### src/rtl/mux16_arbiter.sv
// Round-robin arbiter that shares one 16-bit output path between N requesters.
// A grant lasts for one burst of words, with a valid/ready handshake to a single consumer.
module mux16_arbiter #(
  parameter int N         = 4,
  parameter int SELW      = 2,
  parameter int MAX_BURST = 8
) (
  input  logic              clk,
  input  logic              rst_n,
  input  logic [N-1:0]      req,
  input  logic [N-1:0]      last,
  input  logic [16*N-1:0]   data_in,
  input  logic              out_ready,
  output logic [15:0]       out,
  output logic              out_valid,
  output logic [N-1:0]      grant,
  output logic [SELW-1:0]   sel,
  output logic              busy
);

  typedef enum logic {IDLE, GRANT} state_t;

  state_t          state_reg, state_next;
  logic [SELW-1:0] ptr_reg, ptr_next;
  logic [SELW-1:0] sel_reg, sel_next;
  logic [N-1:0]    grant_reg, grant_next;
  logic [7:0]      count_reg, count_next;
  logic [SELW-1:0] pick, sel_inc;
  logic            found, xfer, burst_done;
  logic [15:0]     slice [N];

  generate
    for (genvar gi = 0; gi < N; gi++) begin : g_slice
      assign slice[gi] = data_in[16*gi +: 16];
    end
  endgenerate

  // First requester at or after ptr, wrapping modulo N.
  always_comb begin
    found = 1'b0;
    pick  = '0;
    for (int k = 0; k < N; k++) begin
      if (!found && req[(int'(ptr_reg) + k) % N]) begin
        found = 1'b1;
        pick  = SELW'((int'(ptr_reg) + k) % N);
      end
    end
  end

  assign sel_inc    = (sel_reg == SELW'(N - 1)) ? '0 : sel_reg + 1'b1;
  assign busy       = (state_reg == GRANT);
  assign out_valid  = busy & req[sel_reg];
  assign out        = busy ? slice[sel_reg] : 16'h0000;
  assign grant      = grant_reg;
  assign sel        = sel_reg;
  assign xfer       = out_valid & out_ready;
  assign burst_done = last[sel_reg] | (({1'b0, count_reg} + 9'd1) == 9'(MAX_BURST));

  always_comb begin
    state_next = state_reg;
    ptr_next   = ptr_reg;
    sel_next   = sel_reg;
    grant_next = grant_reg;
    count_next = count_reg;
    case (state_reg)
      IDLE: begin
        if (found) begin
          grant_next       = '0;
          grant_next[pick] = 1'b1;
          sel_next         = pick;
          count_next       = 8'd0;
          state_next       = GRANT;
        end
      end
      GRANT: begin
        // A stall (valid without ready) holds everything; only a missing request abandons.
        if (xfer) begin
          count_next = count_reg + 8'd1;
          if (burst_done) begin
            grant_next = '0;
            ptr_next   = sel_inc;
            state_next = IDLE;
          end
        end else if (!req[sel_reg]) begin
          grant_next = '0;
          ptr_next   = sel_inc;
          state_next = IDLE;
        end
      end
      default: state_next = IDLE;
    endcase
  end

  always_ff @(posedge clk or negedge rst_n) begin
    if (!rst_n) begin
      state_reg <= IDLE;
      ptr_reg   <= '0;
      sel_reg   <= '0;
      grant_reg <= '0;
      count_reg <= 8'd0;
    end else begin
      state_reg <= state_next;
      ptr_reg   <= ptr_next;
      sel_reg   <= sel_next;
      grant_reg <= grant_next;
      count_reg <= count_next;
    end
  end

endmodule

### config.mk
export PLATFORM = ihp-sg13g2
export DESIGN_NAME = mux16_arbiter
export DESIGN_NICKNAME = d
export VERILOG_FILES = /design/src/rtl/mux16_arbiter.sv
export SDC_FILE = /design/constraint.sdc
export NUM_CORES = 1
export LEC_CHECK = 0
export ABC_CLOCK_PERIOD_IN_PS = 1280
export BUFFER_PORTS_ARGS = -buffer_cell sg13g2_buf_2
export CAP_MARGIN = 20
export CORE_MARGIN = 20
export CORE_UTILIZATION = 40
export CTS_CLUSTER_SIZE = 6
export DETAILED_ROUTE_END_ITERATION = 10
export GPL_TIMING_DRIVEN = 0
export PLACE_DENSITY = 0.74
export SKIP_LAST_GASP = 1
export SLEW_MARGIN = 20
export SYNTH_ARGS = -nofsm -noshare
export SYNTH_HDL_FRONTEND = slang
export SYNTH_SLANG_ARGS = --single-unit
### constraint.sdc
create_clock -name clk -period 1.28 [get_ports clk]
set_clock_uncertainty 0.1 [all_clocks]
set_input_delay 0.192 -clock clk [delete_from_list [all_inputs] [get_ports clk]]
set_output_delay 0.192 -clock clk [all_outputs]
set_load 0.02 [all_outputs]
## Word-level counts from Yosys, hierarchy flattened

Index checks and enable logic that the tools add are counted.

| word-level totals | value |
|---|---|
| register bits after elaboration | 17 |
| bits of input ports | 75 |

| cells by class | value |
|---|---|
| add/subtract/negate cells | 6 |
| magnitude comparators | 8 |
| equality and inequality tests | 8 |
| multiplexer cells | 46 |
| bitwise logic cells | 8 |
| reductions and logical operators | 14 |

Operator list:

| cell | number |
|---|---|
| 16-bit 2-to-1 mux | 3 |
| 16-bit binary-select mux with 2-bit select | 1 |
| 1-bit 2-to-1 mux | 18 |
| 2-bit 2-to-1 mux | 8 |
| 4-bit 2-to-1 mux | 4 |
| 8-bit 2-to-1 mux | 2 |
| 8-bit case mux with 2 select lines | 1 |
| 1-bit binary-select mux with 2-bit select | 6 |
| 3-bit by 4-bit less-than comparator with 1-bit output (second input constant) | 3 |
| 8-bit by 1-bit adder with 9-bit output (second input constant) | 1 |
| 9-bit by 4-bit == test with 1-bit output (second input constant) | 1 |
| 2-bit by 3-bit less-than comparator with 1-bit output (second input constant) | 3 |
| 8-bit by 1-bit adder with 8-bit output (second input constant) | 1 |
| 4-bit case mux with 2 select lines | 1 |
| 3-bit AND reduction | 2 |
| 2-bit OR reduction | 3 |
| 2-bit by 1-bit adder with 2-bit output (second input constant) | 2 |
| 2-bit adder (second input constant) | 2 |
| 1-bit logical AND | 4 |
| 2-bit by 1-bit != test with 1-bit output (second input constant) | 2 |
| 2-bit != test (second input constant) | 2 |
| 2-bit AND reduction | 2 |
| 1-bit bitwise AND (first input constant) | 3 |
| 3-bit greater-or-equal comparator (second input constant) | 1 |
| other kinds (11) | 14 |

## Depth between registers and ports, before layout

Gate-level depths: netlist of run 1.

| depth | value |
|---|---|
| word-level depth | 20 |
| gate-level depth with buffers | 7 |
| depth with buffers taken out | 5 |

## Worst setup path before layout of run 1

No wires, ideal clock.

| timing | value |
|---|---|
| kind | register to output |
| start point | register sel_reg[0], in the netlist sel[0] |
| end point | output out[0] |
| arrival time | 1.028 ns |
| data required time | 0.988 ns |
| path slack | -0.040 ns |
| cell stages (with the launch flop) | 6 |
| buffers on the path | 3 |
| cells stage by stage | dfrbpq_1 -> buf_8 -> buf_4 -> buf_4 -> mux4_1 -> and2_1 |

| on the way | value |
|---|---|
| longest elaborated chain between the ends | 5 |

Ends and longest elaborated chain:

| item | line | source |
|---|---|---|
| start: declaration | 25 | `logic [SELW-1:0] sel_reg, sel_next;` |
| start signal: assignment | 104 | `sel_reg <= sel_next;` |
| 2-bit NOT with 3-bit output (implied by the code) | 53 | `assign out = busy ? slice[sel_reg] : 16'h0000;` |
| 16-bit binary-select mux with 2-bit select | 53 |  |
| 16-bit 2-to-1 mux (implied by the code) (2 in series) | 53 |  |
| 16-bit 2-to-1 mux | 53 |  |
| end: declaration | 14 | `output logic [15:0] out,` |

Every way passes these cells. The select of a mux whose other input is x is not followed.

## Worst setup path in the final report of run 1

Same ends and word-level chain as after synthesis.

==> impl_summary.md, run 1 <==
Status
The flow ran to the end, but the final reports show violations. The final reports fail on setup timing.

Critical path
The worst path arrival time is 1.12 ns. The critical path is of the reg2out type. The data required time at the worst endpoint is 0.99 ns. The endpoint class of the critical path is a primary output. The maximum fanout along the worst path is 8. The critical-path cell with the highest stage delay is sg13g2_dfrbpq_2.

The worst setup path is launched from a flip-flop. The critical path goes through buf_16 > buf_16 > buf_16 > buf_16 > mux4_1 > and2_1 > buf_8. The longest individual stage delay on the worst path is 0.21 ns.

The cell repeated most along the worst path is sg13g2_buf_16.

Pwr
Summing internal, switching and leakage power gives 4.16 mW. IR analysis of the VDD net gives a maximum drop of 9340 uV. In this run the power density over the cells is 1020 nW/um^2. The static power due to leakage is 162 nW.

Die
The initial core utilization is 0.420. The overall die height is 119 um. In this run the count of I/O pins placed on the die edge is 99.

The floorplan step defined a die boundary enclosing 14200 um^2. The die extent in x is 119 um. After floorplanning, the core was sized to cover 5950 um^2. After floorplanning, the core was divided into 20 placement rows.

For this floorplan the total number of well-tap instances is 0.

STA
The number of slew-limit violations in the final report was 0. The top achievable clock speed is 0.709 GHz. The worst max-slew margin expressed relative to the limit is 0.868. Setup repair after global routing could not meet its margin everywhere.

Across all setup checks in the final design, the least slack found is -0.130 ns. The number of hold violations in the final report is 0. The max-fanout violation count is 0. The final-layout setup total negative slack is -1.21 ns. Setup violations remaining at the end of the flow were counted as 18. After layout, the minimum clock period comes to 1.41 ns. At the pin with the least slew margin, the transition time is 0.332 ns. The worst hold margin is 0.0992 ns.

In the finished design, the share of the clock period the worst path needs comes to 1.10.

Logic synthesis
The post-synth design cell area is 2500 um^2. The largest total area in the synthesized netlist belongs to sg13g2_dfrbpq_1. The number of storage elements in the synthesis netlist is 17. Of the total synthesized cell area, the portion taken by XOR and XNOR cells is 0.0290.

Ranked by total cell area, the synthesized netlist is headed by sg13g2_dfrbpq_1 33%, sg13g2_mux4_1 26%, sg13g2_and2_1 6.9%, sg13g2_o21ai_1 4.4%, sg13g2_nand3_1 3.6%. Each instance of the synthesized netlist takes up on average 18.7 um^2. The count of distinct cell types in the synthesized netlist is 26.

The number of nets handed over by synthesis was 209. Of the post-synthesis cell area, the dominant cell type holds 0.333. The sequential area share after synthesis is 0.333. In the synthesized netlist, the number of instances is 134. The multiplexer fraction of the synthesized cell area is 0.288. The simple-gate share of the synthesized area is 0.214. The fraction of the mapped netlist area in compound gates was 0.0732.

The combinational family with the most area after synthesis is multiplexers. For this run, the number of Yosys warnings is 1.

Run
Max-cap violations in this run came to 0.

Route
The first routing iteration left 66 violations. The post-detailed-route count of antenna-violating nets is 0. The detailed-routed wire length on Metal3 is 4340 um. The routed wirelength normalized by instance count is 31.3 um. The detailed router put a total of 3600 um of wire on Metal2. The routed layout has 1485 vias. The pre-antenna-repair detailed-routing pass consisted of 4 iterations. The sum of routed wire length over all layers is 8040 um. After detailed routing, the number of remaining DRC violations is 0. The via density per instance is 5.78. The routed design uses 99 um of Metal4 wire.

Clock tree
The clock passes through at most 2 buffers. At the later pin of the worst-skew pair, clock insertion delay measures 0.19 ns. The buffer type at the clock tree root is sg13g2_buf_4. The clock net in this run drives a total of 17 sinks. After clock tree synthesis, the clock-pin slew on the worst setup and hold paths is 0.04 ns.

The H-tree was split into 2 levels. TritonCTS built the clock tree. The total clock buffers created by CTS is 5.

Placement
Detailed placement finished with a half-perimeter wire length of 6240 um. After detailed placement, the total cell area comes to 3470 um^2. At the end of routability-driven placement, the weighted congestion stood at 0.670. In this run the tool buffered the top-level ports with 98 buffer cells.

Layout
The layout has 260 filler cells. In the final layout, the share of cells above drive strength 1 is 0.502. Summing all flip-flop and latch instances after layout gives 838 um^2. The antenna diode instance count is 0. The flip-flop count of the largest register after layout is 8. The layout net count is 331. Summing all multi-input logic gate instances after layout gives 1530 um^2. The post-synthesis to final-layout area growth is 63.8%. Once layout is done, the placed cells without fillers occupy 4100 um^2.

Global routing
For this run, global-route usage on Metal2 was measured as 0.160. In the global route stage, overall resource usage came out at 0.0773. The overall overflow remaining after global route is 0. The routing usage on Metal3 is 0.149.

The largest net degree at the start of global routing is 9. The initial antenna violation count is 0. The via count of the first global-routing pass is 1552.

In the global route stage, Metal4 resource usage came out at 0. Metal2 is the most crowded layer. The first global-routing pass estimated 11500 um of wire.

Worst hold path
The tightest min-delay check is of the in2async type.
[worst max-delay path, delay by kind of cell, from the launching register on]
kind / cells / cell delay (ns)
flip-flops: 1 / 0.21
buffers and inverters: 5 / 0.39
AND/OR/NAND/NOR: 1 / 0.12
multiplexers: 1 / 0.20
[per-layer routing]
layer / up-vias / share of wire
Metal1: 773 / -
Metal2: 679 / 0.45
Metal3: 33 / 0.54
Metal4: 0 / 0.012
Metal5: - / 0
[placed cells by master, fill, tap and decap left out]
cell,netlist,routed
sg13g2_a21o_1,4,4
sg13g2_a21oi_2,0,1
sg13g2_a221oi_1,1,1
sg13g2_and2_1,19,18
sg13g2_and2_2,0,1
sg13g2_and3_1,2,2
sg13g2_and4_1,2,1
sg13g2_and4_2,0,1
sg13g2_buf_1,4,7
sg13g2_buf_16,0,4
sg13g2_buf_2,0,87
sg13g2_buf_4,3,8
sg13g2_buf_8,2,23
sg13g2_dfrbpq_1,17,14
sg13g2_dfrbpq_2,0,3
sg13g2_inv_1,7,10
sg13g2_mux2_1,4,4
sg13g2_mux4_1,17,17
sg13g2_nand2_1,4,4
sg13g2_nand2b_1,2,1
sg13g2_nand2b_2,0,1
sg13g2_nand3_1,10,10
sg13g2_nand3b_1,3,3
sg13g2_nand4_1,2,2
sg13g2_nor2_1,8,8
sg13g2_nor2b_1,1,1
sg13g2_nor4_1,2,2
sg13g2_o21ai_1,12,12
sg13g2_or2_1,1,1
sg13g2_or3_1,1,1
sg13g2_xnor2_1,1,1
sg13g2_xor2_1,4,4
[through the flow]
stage               cells  utilization  setup slack [ns]
floorplan             134            -           0.00994
global placement      232        0.571           -0.0268
detailed placement    241        0.582            -0.664
CTS                   254        0.658            -0.106
global route          257        0.689            -0.166
finish                257        0.689            -0.130
[where the power goes]
group          switching, mW  internal (mW)  total (mW)
clock network          0.135          0.150       0.285
logic                   1.07           1.80        2.87
registers             0.0783          0.935        1.01
total                   1.28           2.88        4.16
[synth_stat cells]
library cell     count
sg13g2_and2_1       19
sg13g2_dfrbpq_1     17
sg13g2_mux4_1       17
sg13g2_o21ai_1      12
sg13g2_nand3_1      10
sg13g2_nor2_1        8
sg13g2_inv_1         7
sg13g2_a21o_1        4
sg13g2_buf_1         4
sg13g2_mux2_1        4
sg13g2_nand2_1       4
sg13g2_xor2_1        4
sg13g2_buf_4         3
sg13g2_nand3b_1      3
sg13g2_and3_1        2
sg13g2_and4_1        2
sg13g2_buf_8         2
sg13g2_nand2b_1      2
sg13g2_nand4_1       2
sg13g2_nor4_1        2
sg13g2_a21oi_1       1
sg13g2_a221oi_1      1
sg13g2_nor2b_1       1
sg13g2_or2_1         1
sg13g2_or3_1         1
sg13g2_xnor2_1       1
[layout make-up]
type	count	area share
buffer	8	0.0474
clock inverter	3	0.00398
sequential	17	0.205
inverter	7	0.00930
multi-input combinational	101	0.372
timing repair buffer	116	0.345
clock buffer	5	0.0177
[cell families after synthesis]
family | Yosys count
AND/OR/NAND/NOR | 57
multiplexers | 21
flip-flops | 17
buffers and inverters | 16
AO/OA/AOI/OAI | 18
XOR/XNOR | 5
[what timing repair did]
item / 4_1_cts / 5_1_grt
resized for setup: 40 / 17
setup buffers: 6 / 3
pin swaps: 7 / 11
hold buffers: 0 / 0
setup endpoints to repair: 24 / 26
[path summary, 6_finish.rpt]
| kind | from | endpoint | slack (ns) | depth (start not counted) |
|---|---|---|---|---|
| min in group clk | grant[1] | grant[1] | 0.20 | 2 |
| min | rst_n | sel[1] | 0.1 | 1 |
| min reg2reg | grant[1] | grant[1] | 0.20 | 2 |
| max reg2reg | sel[0] | count_reg[5] | -0.05 | 8 |
| max in group asynchronous | rst_n | grant[0] | 0.43 | 3 |
| max | sel[0] | out[0] | -0.13 | 7 |
No activity file was read; power rests on OpenSTA's default activity.
==> run 2: changes to the inputs <==
--- a/config.mk
+++ b/config.mk
@@ -13,6 +13,7 @@
 export CTS_CLUSTER_SIZE = 6
 export DETAILED_ROUTE_END_ITERATION = 10
 export GPL_TIMING_DRIVEN = 0
+export MAX_ROUTING_LAYER = Metal4
 export PLACE_DENSITY = 0.74
 export SKIP_LAST_GASP = 1
 export SLEW_MARGIN = 20
==> run 2 against run 1 <==
  * The flow still finishes with violations (setup timing)
  * Register-to-register slack is essentially flat
  * Sequential power barely moved
  * Sequential cell count stayed put
  * Non-clock buffer count rose by 1
  * Total power rose by 0.60%
  * Final cell count grew 0.39%
  * Utilization grew 0.27 points
  * Cell area up 0.40%
  * Critical path depth unchanged
  * Wire length up 0.85%
  * Die area stayed put
==> impl_summary.md, run 2 (same netlist as run 1, synthesis figures left out) <==
Run
The number of max-cap violations is 0 (unchanged).

Status
The run finished, with violations left. The final reports fail on setup timing.

Die
The number of tap cells added at floorplan is 0 (unchanged). The overall die height was 119 um (unchanged). The initial core utilization is 0.420 (unchanged). The core area is 5950 um^2 (unchanged).

The total I/O pin count is 99 (unchanged). The row count is 20 (unchanged). The overall die area came to 14200 um^2 (unchanged). The die extent in x is 119 um (unchanged).

Pwr
The net switching power was 1.29 mW (+0.60%). The part of the total power dissipated in combinational logic is 0.690 (+0.002). The part of the total power dissipated in the clock network is 0.068 (about the same).

The net switching share of the total power was 0.307 (about the same). The peak supply drop was 9450 uV (+1.2%). The cell area power density is 1020 nW/um^2 (+0.20%). The static power due to leakage came to 162 nW (-0.19%). The share of total power in sequential cells is 0.242 (about the same). The internal power was 2.90 mW (+0.60%).

Global routing
The largest net degree at the start of global routing is 9 (unchanged). The global-route wire length before repair is 11600 um (+0.63%). The overall overflow remaining after global route is 0 (unchanged). The overall global routing resource usage is 0.108 (+0.0307). The via count of the first global-routing pass came to 1563 (+0.71%). The initial antenna violation count was 0 (unchanged).

Route
The detailed router's first-iteration violation count was 75 (+14%). The number of vias after detailed routing came to 1475 (-0.67%). The via density per instance is 5.72 (-1.1%). The sum of routed wire length over all layers is 8110 um (+0.85%). The number of detailed-route iterations in the first pass was 4 (unchanged). The routed wirelength normalized by instance count is 31.4 um (+0.46%).

The post-detailed-route count of antenna-violating nets is 0 (unchanged). The final routed DRC violation total is 0 (unchanged).

STA
The max-fanout violation count is 0 (unchanged). The transition time at the pin with the least slew margin is 0.359 ns (+0.0271 ns). The ratio of final minimum period to clock period is 1.10 (-0.00219).

The shortest period the worst path allows is 1.41 ns (-0.00281 ns). The final setup violation count is 18 (unchanged). The number of slew-limit violations in the final report came to 0 (unchanged). The number of hold violations in the final report was 0 (unchanged). The setup slack of the critical path after layout is -0.127 ns (+0.00281 ns). The worst max-slew margin expressed relative to the limit was 0.857 (-0.0108). Setup repair after global routing could not meet its margin everywhere. The top achievable clock speed is 0.711 GHz (+0.20%). The final-layout setup total negative slack is -1.28 ns (-0.0633 ns).

Critical path
The data required time at the worst endpoint is 0.99 ns (about the same). The worst setup path is captured at a primary output. Following the worst setup path forward leads to its endpoint at out[0]. In this run the critical register-to-register path is captured at count_reg[5]. The flop-to-flop setup slack is -0.05 ns (about the same). The type of the worst setup path is reg2out. The worst path arrival time is 1.11 ns (about the same). The startpoint identified for the worst register-to-register timing path is sel[0]. The sort of element at the start of the critical path is a flip-flop. Tracing the worst setup path back leads to its startpoint at sel[0]. The maximum fanout along the worst path is 8 (unchanged).

The worst reg-to-reg path cell count is 8 (unchanged).

Layout
The most common cell after layout, fill and taps aside is sg13g2_buf_2. The flip-flop count of the largest register after layout is 8 (unchanged). The finished layout cell area is 4120 um^2 (+0.40%).

The number of filler instances in the final layout is 258 (-0.77%). From synthesis to final layout, the design area changed by 64.5%. The layout net count was 332 (+0.30%). The layout cell share with drive strength beyond 1 is 0.500 (-0.00195). The antenna diode instance count is 0 (unchanged). The library cells used most frequently in the layout, excluding fill and tap cells, are 87 x sg13g2_buf_2, 24 x sg13g2_buf_8, 18 x sg13g2_and2_1, 17 x sg13g2_mux4_1, 14 x sg13g2_dfrbpq_1. The multi-input gate area in the final layout is 1530 um^2 (unchanged). The total area of sequential cells is 838 um^2 (unchanged).

Clock tree
The clock tree from TritonCTS is built. The clock-pin slew reported for the worst setup and hold paths after clock tree synthesis is 0.04 ns (about the same). The total clock buffers created by CTS was 5 (unchanged). The hold-fix buffer count after cts was 0 (unchanged). The buffer depth of the longest clock path is 2 (unchanged).

The sink count of the clock tree came to 17 (unchanged). The buffer type at the clock tree root is sg13g2_buf_4. The CTS H-tree depth is 2 (unchanged).

The latest clock arrival within the worst-skew pair was 0.19 ns (about the same).

Placement
The final weighted congestion in routability-driven placement is 0.847 (+26%). The number of input and output port buffers inserted is 98 (unchanged). The post-detailed-placement cell area is 3470 um^2 (unchanged). The HPWL after detailed placement is 6240 um (unchanged). The worst slack at placement is -0.664 ns (unchanged).

Worst hold path
The path class of the lowest-slack min-delay path is in2async.
[run 2: timing repair]
action | in CTS | in global routing
setup endpoints to repair | 24 | 26
setup buffers | 6 | 4
hold endpoints to repair | 0 | 0
pin swaps | 7 | 10
gates resized for setup | 40 | 18
[run 2: worst max-delay path, stage by stage (launching register included)]
cell and delay (ns):
sg13g2_dfrbpq_2 0.21, sg13g2_buf_16 0.08, sg13g2_buf_16 0.07, sg13g2_buf_16 0.07, sg13g2_buf_16 0.08, sg13g2_mux4_1 0.20, sg13g2_and2_1 0.12, sg13g2_buf_8 0.09
[run 2: metal layers]
metal   track usage  wire length (um)
Metal3        0.148              4350
Metal5            -                 0
Metal4            0               107
Metal2        0.162              3650
[run 2: how the worst min path moves through the flow]
| stage | from | to |
|---|---|---|
| 2_1_floorplan | count_reg[6] | count_reg[6] |
| 3_3_place_gp | grant[3] | grant[3] |
| 3_5_place_dp | grant[1] | grant[1] |
| 4_1_cts | rst_n | sel[1] |
| 5_1_grt | rst_n | sel[1] |
| 6_report | rst_n | sel[1] |
[run 2: final cells by class]
class / instances / area share
sequential: 17 / 0.204
timing repair buffer: 117 / 0.347
buffer: 8 / 0.0472
clock buffer: 5 / 0.0176
clock inverter: 3 / 0.00397
inverter: 7 / 0.00926
multi-input combinational: 101 / 0.371
[run 2: per-stage QoR]
step	cells	hold WS, ns	util	power (mW)
5_1_grt	258	0.0901	0.691	4.35
6_report	258	0.0985	0.691	4.19
3_3_place_gp	232	0.193	0.571	2.96
4_1_cts	254	0.0985	0.658	3.84
2_1_floorplan	134	0.182	-	2.43
3_5_place_dp	241	0.195	0.582	3.03
[run 2: power groups by stage]
stage	sequential, mW	clock, mW	combinational [mW]
6_report	1.01	0.286	2.89
2_1_floorplan	1.05	0	1.38
4_1_cts	1.01	0.288	2.54
3_3_place_gp	1.00	0	1.96
3_5_place_dp	1.01	0	2.03
5_1_grt	1.02	0.317	3.01
==> run 3: changes to the inputs <==
--- a/config.mk
+++ b/config.mk
@@ -5,16 +5,19 @@
 export SDC_FILE = /design/constraint.sdc
 export NUM_CORES = 1
 export LEC_CHECK = 0
+export ABC_AREA = 0
 export ABC_CLOCK_PERIOD_IN_PS = 1280
 export BUFFER_PORTS_ARGS = -buffer_cell sg13g2_buf_2
 export CAP_MARGIN = 20
+export CELL_PAD_IN_SITES_DETAIL_PLACEMENT = 1
+export CELL_PAD_IN_SITES_GLOBAL_PLACEMENT = 1
 export CORE_MARGIN = 20
-export CORE_UTILIZATION = 40
+export CORE_UTILIZATION = 34
 export CTS_CLUSTER_SIZE = 6
 export DETAILED_ROUTE_END_ITERATION = 10
 export GPL_TIMING_DRIVEN = 0
 export MAX_ROUTING_LAYER = Metal4
-export PLACE_DENSITY = 0.74
+export PLACE_DENSITY_LB_ADDON = 0.1
 export SKIP_LAST_GASP = 1
 export SLEW_MARGIN = 20
 export SYNTH_ARGS = -nofsm -noshare
==> run 3 against run 2 <==
  * The run still ends with setup timing unresolved
  * Worst hold slack improved by 0.0062 ns
  * Via count rose by 2.3%
  * First-iteration DRC count rose by 21%
==> impl_summary.md, run 3 (same netlist as run 1, synthesis figures left out) <==
Global routing
The initial antenna violation count was 0 (unchanged). The largest net degree at the start of global routing came to 9 (unchanged). The overall overflow remaining after global route is 0 (unchanged). The overall global routing resource usage came to 0.104 (-0.00369). The via count of the first global-routing pass is 1603 (+2.6%). The global-route wire length before repair was 12600 um (+8.8%).

Die
The total I/O pin count is 99 (unchanged). The core area was 6780 um^2 (+14%). The row count is 21 (+5.0%). The die extent in x is 126 um (+5.6%). The overall die area was 15800 um^2 (+12%).

The number of tap cells added at floorplan came to 0 (unchanged). The initial core utilization is 0.369 (-0.0515). The overall die height is 126 um (+5.6%).

Clock tree
The total clock buffers created by CTS is 5 (unchanged). The buffer depth of the longest clock path came to 2 (unchanged). The clock tree from TritonCTS is built. In this run the clock root is driven by a sg13g2_buf_4. The latest clock arrival within the worst-skew pair is 0.19 ns (about the same). The CTS H-tree depth is 2 (unchanged). The clock-pin slew reported for the worst setup and hold paths after clock tree synthesis is 0.04 ns (about the same).

The sink count of the clock tree is 17 (unchanged).

Critical path
The worst setup path is captured at a primary output. STA classifies the critical path startpoint as a flip-flop. The data required time at the worst endpoint is 0.99 ns (about the same). The worst path arrival time came to 1.08 ns (-0.03 ns).

The maximum fanout along the worst path came to 6 (-2). The type of the worst setup path is reg2out.

Status
The run finished, with violations left. The final reports fail on setup timing.

Pwr
The share of total power in sequential cells was 0.233 (-0.009). The net switching share of the total power is 0.310 (+0.00207). The peak supply drop was 7750 uV (-18%). The static power due to leakage is 178 nW (+10%).

The part of the total power dissipated in combinational logic was 0.703 (+0.013). The internal power is 3.03 mW (+4.3%). The overall power after layout came to 4.38 mW (+4.6%). The net switching power is 1.36 mW (+5.3%). The part of the total power dissipated in the clock network is 0.064 (-0.004). The cell area power density came to 1040 nW/um^2 (+2.3%).

Run
The number of max-cap violations is 0 (unchanged).

Layout
The flip-flop count of the largest register after layout is 8 (unchanged). The post-synthesis to final-layout area growth is 68.2%. The most common cell after layout, fill and taps aside is sg13g2_buf_2. The layout cell share with drive strength beyond 1 is 0.512 (+0.0115). In the layout the commonest cells are 88 x sg13g2_buf_2, 30 x sg13g2_buf_8, 17 x sg13g2_mux4_1, 17 x sg13g2_and2_1, 14 x sg13g2_dfrbpq_1. The number of filler instances in the final layout is 437 (+69%). The number of standard cells in the final layout excluding fillers is 260 (+0.78%). The layout net count is 334 (+0.60%). The antenna diode instance count is 0 (unchanged).

Route
The number of detailed-route iterations in the first pass came to 4 (unchanged). The number of vias after detailed routing came to 1509 (+2.3%). The via density per instance is 5.80 (+1.5%). The Metal4 wirelength from detailed routing came to 119 um (+11%). The final routed DRC violation total was 0 (unchanged).

The routed length on Metal2 came to 6040 um (+65%). The sum of routed wire length over all layers was 9080 um (+12%). The routed wirelength normalized by instance count is 34.9 um (+11%). The detailed router's first-iteration violation count is 91 (+21%). Signal routing reaches up to Metal4. The post-detailed-route count of antenna-violating nets is 0 (unchanged). The detailed-routed wire length on Metal3 is 2920 um (-33%).

STA
The number of slew-limit violations in the final report is 0 (unchanged). The worst max-slew margin expressed relative to the limit is 0.876 (+0.0196). Setup repair after global routing could not meet its margin everywhere. The max-fanout violation count is 0 (unchanged). The final setup violation count was 22 (+4).

The number of hold violations in the final report is 0 (unchanged). The transition time at the pin with the least slew margin is 0.310 ns (-0.0491 ns). The ratio of final minimum period to clock period is 1.07 (-0.0281).

The worst hold margin was 0.105 ns (+0.00625 ns). The shortest period the worst path allows came to 1.37 ns (-0.0360 ns). The top achievable clock speed is 0.729 GHz (+2.6%). The setup slack of the critical path after layout is -0.0909 ns (+0.0360 ns).

Placement
The number of input and output port buffers inserted came to 98 (unchanged). The final weighted congestion in routability-driven placement is 0.717 (-15%). The HPWL after detailed placement was 7120 um (+14%). The cell count after placement came to 241 (unchanged).

Worst hold path
The tightest min-delay check is of the in2async type.
run 3: metrics by stage:
stage | util | instance area, um^2 | setup slack (ns) | setup TNS (ns)
2_1_floorplan | - | 2510 | 0.00994 | 0
3_3_place_gp | 0.501 | 3400 | -0.0205 | -0.219
3_5_place_dp | 0.511 | 3470 | -0.666 | -7.77
4_1_cts | 0.583 | 3950 | -0.0957 | -1.21
5_1_grt | 0.621 | 4210 | -0.157 | -2.58
6_report | 0.621 | 4210 | -0.0909 | -1.05
run 3: layout make-up:
| cell class | count | area [um^2] | share of cell area |
|---|---|---|---|
| buffer | 8 | 210 | 0.0500 |
| clock buffer | 5 | 72.6 | 0.0172 |
| clock inverter | 3 | 16.3 | 0.00388 |
| inverter | 7 | 38.1 | 0.00905 |
| multi-input combinational | 101 | 1520 | 0.361 |
| sequential | 17 | 838 | 0.199 |
| timing repair buffer | 119 | 1510 | 0.359 |
run 3: power groups by stage:
stage,clock [mW],sequential (mW),combinational [mW]
after global placement,0,1.00,1.96
after CTS,0.289,1.01,2.65
after floorplan,0,1.05,1.38
after global routing,0.309,1.03,3.21
final,0.279,1.02,3.08
after detailed placement,0,1.01,2.06
run 3: path summary, 6_finish.rpt:
path / startpoint / to / cells after the start / slack, ns
worst min register to register: grant[2] / grant[2] / 2 / 0.21
max in group asynchronous: rst_n / grant[0] / 3 / 0.40
worst max register to register: sel[0] / count_reg[5] / 8 / -0.06
worst min-delay path: rst_n / count_reg[7] / 1 / 0.10
worst max-delay path: sel[0] / out[4] / 7 / -0.09
min in group clk: grant[2] / grant[2] / 2 / 0.21
run 3: layer usage:
metal / vias up / GRT usage
Metal1: 777 / -
Metal2: 714 / 0.226
Metal3: 18 / 0.0910
Metal4: 0 / 0
Metal5: - / -
run 3: what timing repair did:
action | in CTS | in global routing
resized for setup | 43 | 23
setup buffers | 9 | 3
hold buffers | 0 | 0
pin swaps | 10 | 12
endpoints found under the setup margin | 30 | 30
gates cloned | 0 | 0
run 3: worst max-delay path: stages (launching register included):
cell,delay (ns)
sg13g2_dfrbpq_2,0.22
sg13g2_buf_8,0.09
sg13g2_buf_16,0.07
sg13g2_buf_16,0.07
sg13g2_buf_16,0.07
sg13g2_mux4_1,0.21
sg13g2_and2_1,0.09
sg13g2_buf_8,0.08
